--- src/rtl/irq_pending_ctrl.sv ---
// Sticky interrupt pending register with enable mask, MSB-priority grant and valid/ready handoff.
// Optional IRQ_EDGE_DET_EN: rising-edge event detection plus sticky per-source lost-event flags.
module irq_pending_ctrl #(
  parameter int unsigned N_SRC = 8,
  parameter int unsigned ID_W  = 3
) (
  input  logic             clk,
  input  logic             rst,
  input  logic [N_SRC-1:0] req_in,
  input  logic [N_SRC-1:0] mask,
  output logic             irq_valid,
  input  logic             irq_ready,
  output logic [ID_W-1:0]  irq_id,
  output logic [N_SRC-1:0] pending,
  output logic [N_SRC-1:0] lost,
  input  logic [N_SRC-1:0] lost_clr
);

  typedef enum logic {IDLE = 1'b0, PRESENT = 1'b1} state_e;

  state_e           state_q, state_d;
  logic [ID_W-1:0]  irq_id_q, irq_id_d;
  logic [N_SRC-1:0] pending_q, pending_d;
  logic [N_SRC-1:0] evt;
  logic [N_SRC-1:0] eligible;
  logic [N_SRC-1:0] clr_vec;
  logic [ID_W-1:0]  top_idx;
  logic             accept;

`ifdef IRQ_EDGE_DET_EN
  logic [N_SRC-1:0] req_q;
  logic [N_SRC-1:0] lost_q, lost_d;

  always_ff @(posedge clk or posedge rst) begin
    if (rst) begin
      req_q  <= '0;
      lost_q <= '0;
    end else begin
      req_q  <= req_in;
      lost_q <= lost_d;
    end
  end

  assign evt = req_in & ~req_q;

  // An event on an already-pending source that is not being serviced overruns it.
  always_comb begin
    lost_d = (lost_q & ~lost_clr) | (evt & pending_q & ~clr_vec);
  end

  assign lost = lost_q;
`else
  logic unused_lost_clr;

  assign evt             = req_in;
  assign lost            = '0;
  assign unused_lost_clr = ^lost_clr;
`endif

  // State, grant index and pending register.
  always_ff @(posedge clk or posedge rst) begin
    if (rst) begin
      state_q   <= IDLE;
      irq_id_q  <= '0;
      pending_q <= '0;
    end else begin
      state_q   <= state_d;
      irq_id_q  <= irq_id_d;
      pending_q <= pending_d;
    end
  end

  assign eligible = pending_q & mask;

  // Highest set index of eligible; ascending scan so the last hit wins.
  always_comb begin
    top_idx = '0;
    for (int i = 0; i < int'(N_SRC); i++) begin
      if (eligible[i]) top_idx = ID_W'(i);
    end
  end

  // Next-state and grant capture.
  always_comb begin
    state_d  = state_q;
    irq_id_d = irq_id_q;
    case (state_q)
      IDLE: begin
        if (eligible != '0) begin
          state_d  = PRESENT;
          irq_id_d = top_idx;
        end
      end
      PRESENT: begin
        if (accept) state_d = IDLE;
      end
      default: state_d = IDLE;
    endcase
  end

  // Handshake outputs decoded from the state register.
  always_comb begin
    irq_valid = 1'b0;
    accept    = 1'b0;
    if (state_q == PRESENT) begin
      irq_valid = 1'b1;
      accept    = irq_ready;
    end
  end

  assign clr_vec   = accept ? (N_SRC'(1) << irq_id_q) : '0;
  // A new event beats the clear of the serviced bit.
  assign pending_d = evt | (pending_q & ~clr_vec);

  assign irq_id  = irq_id_q;
  assign pending = pending_q;

endmodule

--- config.mk ---
export PLATFORM = ihp-sg13g2
export DESIGN_NAME = irq_pending_ctrl
export DESIGN_NICKNAME = d
export VERILOG_FILES = /design/src/rtl/irq_pending_ctrl.sv
export SDC_FILE = /design/constraint.sdc
export NUM_CORES = 1
export LEC_CHECK = 0
export ABC_AREA = 0
export BUFFER_PORTS_ARGS = -buffer_cell sg13g2_buf_4
export CAP_MARGIN = 10
export CORE_AREA = 18 18 81 84
export CTS_CLUSTER_SIZE = 5
export DETAILED_ROUTE_END_ITERATION = 8
export DIE_AREA = 0 0 99 102
export PLACE_DENSITY = 0.6
export SETUP_SLACK_MARGIN = 0.3
export SLEW_MARGIN = 20
export SYNTH_ARGS = -nofsm -noshare
export SYNTH_HDL_FRONTEND = slang
export SYNTH_SLANG_ARGS = --single-unit
--- constraint.sdc ---
create_clock -name clk -period 0.8 [get_ports clk]
set_input_delay 0.08 -clock clk [delete_from_list [all_inputs] [get_ports clk]]
set_output_delay 0.08 -clock clk [all_outputs]
set_load 0.05 [all_outputs]
==> results.sh <==
export IMPL_cts_tree="done"
export IMPL_critical_path_max_fanout=3
export IMPL_ys_seq_elements=12
export IMPL_coreArea_mm2=0.00401
export IMPL_die_h_um=102
export IMPL_drive_above_1_share=0.504
export IMPL_end_kind="register"
export IMPL_vias=620
export IMPL_powerDensity_mw_per_mm2=1240
export IMPL_critical_path_class="register to register"
export IMPL_drv_fanout=0
export IMPL_antenna_found_initial=0
export IMPL_startpoint="pending[7]"
export IMPL_h_tree_depth=1
export IMPL_final_max_slew_viol_count=0
export IMPL_root_buffer="buf_2"
export IMPL_p_leak_nw=136
export IMPL_rrSetupSlack_ps=-30
export IMPL_rsz0062_at_grt="yes"
export IMPL_r2r_cells=4
export IMPL_slew_headroom=0.943
export IMPL_synth_area_per_cell_um2=16.2
export IMPL_wl_metal2_um=2330
export IMPL_startpoint_type="register"
export IMPL_hp_class="primary input to register"
export IMPL_regToRegEndpoint="irq_id[1]"
export IMPL_wirelength_um=3350
export IMPL_fill_cells=223
export IMPL_grt_overflow=0
export IMPL_place_inst=106
export IMPL_maxCapViolCount=0
export IMPL_worst_path_buf_inv=0
export IMPL_worstHoldPathCells=2
export IMPL_ant_nets=0
export IMPL_die_w_um=99
export IMPL_min_from="req_in[7]"
export IMPL_fp_row_count=17
export IMPL_ios=47
export IMPL_numCtsBuffers=3
export IMPL_grt_start_max_net_pins=9
export IMPL_ctsHoldBuffers=0
export IMPL_fin_area_mm2=0.00224
export IMPL_yosysSeqAreaShare=0.532
export IMPL_clock_skew_ps=2.57
export IMPL_synth_top_area_share=0.532
export IMPL_post_place_ws_ps=28.8
export IMPL_path_cells="a22oi_1 > and2_2 > a21oi_2 > mux2_1"
export IMPL_ir_drop_mv=14.6
export IMPL_fin_util=0.558
export IMPL_start_util=0.276
export IMPL_clk_pin_slew_ps=60
export IMPL_cp_depth=4
export IMPL_fin_ws_ps=-34.4
export IMPL_slowest_stage="dfrbpq_2"
export IMPL_setup_violations_final=3
export IMPL_taps=0
export IMPL_drc=0
export IMPL_dr_pass1_iters=4
export IMPL_ys_types=15
export IMPL_top_layer="Metal4"
export IMPL_dpl_cell_area_mm2=0.00162
export IMPL_cp_endpoint="irq_id[1]"
export IMPL_final_common_cell="buf_4"
export IMPL_synthTopCellsByArea="dfrbpq_1 53%, nand2b_1 9.9%, o21ai_1 9.9%"
export IMPL_fin_nets=155
export IMPL_post_route_min_period_ps=834
export IMPL_clock_sinks=12
export IMPL_cp_data_required_time_ps=860
export IMPL_critPathTopFamily="flip-flops"
export IMPL_track_usage=0.0445
export IMPL_violations="negative setup slack"
export IMPL_hold_viol=0
export IMPL_clock_latency_ps=160
export IMPL_drtIter0Drc=78
export IMPL_syn_area_mm2=0.00110
export IMPL_antennaDiodeCount=0
export IMPL_cp_arrival_ps=890
export IMPL_wl_metal4_um=44
export IMPL_grt_pass1_wl_um=4670
export IMPL_worst_pin_slew_ps=144
export IMPL_yosys_warnings=1
export IMPL_wl_per_cell_um=26.4
export IMPL_area_delta_synth_final_pct=103
export IMPL_vias_per_cell=4.88
export IMPL_layout_cells_non_filler=127
export IMPL_post_route_period_util=1.04
export IMPL_max_stage_delay_ps=220
export IMPL_dr_wl_metal3_um=975
export IMPL_clockBufferDepth=2
export IMPL_status="finished with violations"
export IMPL_gp_congestion=0.489
export IMPL_synth_area_leader_cell="dfrbpq_1"
export IMPL_portBuffers=30
export IMPL_timing_fmax_mhz=1200
export IMPL_grt_pass1_vias=647
export IMPL_die_area_mm2=0.0101
export IMPL_r2r_start="pending[7]"
export IMPL_netlist_instances=68
export IMPL_layout_common_cells="21 x buf_4, 13 x buf_8, 12 x o21ai_1, 12 x nand2b_1, 12 x dfrbpq_2"
logic make-up after synthesis:
logic type	after synthesis	synth area share
and+or+nand+nor	22	0.181
AOI/OAI and AO/OA	20	0.180
DFF	12	0.532
buffers and inverters	11	0.0673
muxes	2	0.0328
other	1	0.00657
power breakdown:
part | internal, mW | switching [mW] | total [mW]
combinational | 0.878 | 0.611 | 1.49
clock | 0.0886 | 0.108 | 0.197
sequential | 0.973 | 0.109 | 1.08
layout make-up:
| type | instances | area [um2] | share of cell area |
|---|---|---|---|
| multi-input combinational | 44 | 437 | 0.195 |
| sequential | 12 | 610 | 0.272 |
| timing repair buffer | 56 | 1080 | 0.484 |
| inverter | 3 | 16.3 | 0.00729 |
| clock buffer | 4 | 34.5 | 0.0154 |
| tie | 8 | 58.1 | 0.0259 |
worst min-delay path by stage:
stage,endpoint,slack [ps]
after floorplan,pending[0],180
after global placement,pending[3],240
after detailed placement,pending[3],240
after CTS,pending[7],60
after global routing,pending[7],50
final,pending[7],70
worst register-to-register path, stage delays in order, from the launching register on:
cell	delay, ps
dfrbpq_2	220
a22oi_1	100
and2_2	130
a21oi_2	100
mux2_1	180
metal layers:
metal	GRT usage	up-vias
Metal2	0.134	261
Metal3	0.0531	12
Metal5	0	-
Metal4	0	0
Metal1	-	347
metrics by stage:
| step | total power [mW] | TNS [ps] | hold WS, ps |
|---|---|---|---|
| 2_1_floorplan | 1.57 | -93.8 | 177 |
| 3_3_place_gp | 1.89 | 0 | 240 |
| 3_5_place_dp | 1.89 | 0 | 242 |
| 4_1_cts | 2.52 | 0 | 59.5 |
| 5_1_grt | 2.89 | -160 | 45.1 |
| 6_report | 2.77 | -65.0 | 65.3 |
cell usage after synthesis:
cell type and count:
inv_1 3, a21oi_2 1, dfrbpq_1 12, buf_1 8, a22oi_1 7, and2_1 3
or2_1 1, nand3b_1 1, tielo 1, nand2b_1 12, o21ai_1 12, and2_2 1
nand3_1 1, mux2_1 2, nand2_1 3
registers in the layout, indices dropped and copies added (netlist names):
name and flops:
irq_id 3, state_q 1, pending 8
repair_timing:
action,in CTS,in global routing
setup buffers,9,8
gates cloned,0,0
endpoints found under the setup margin,24,24
pin swaps,4,2
gates resized for setup,30,13
(Power assumes the default switching activity.)
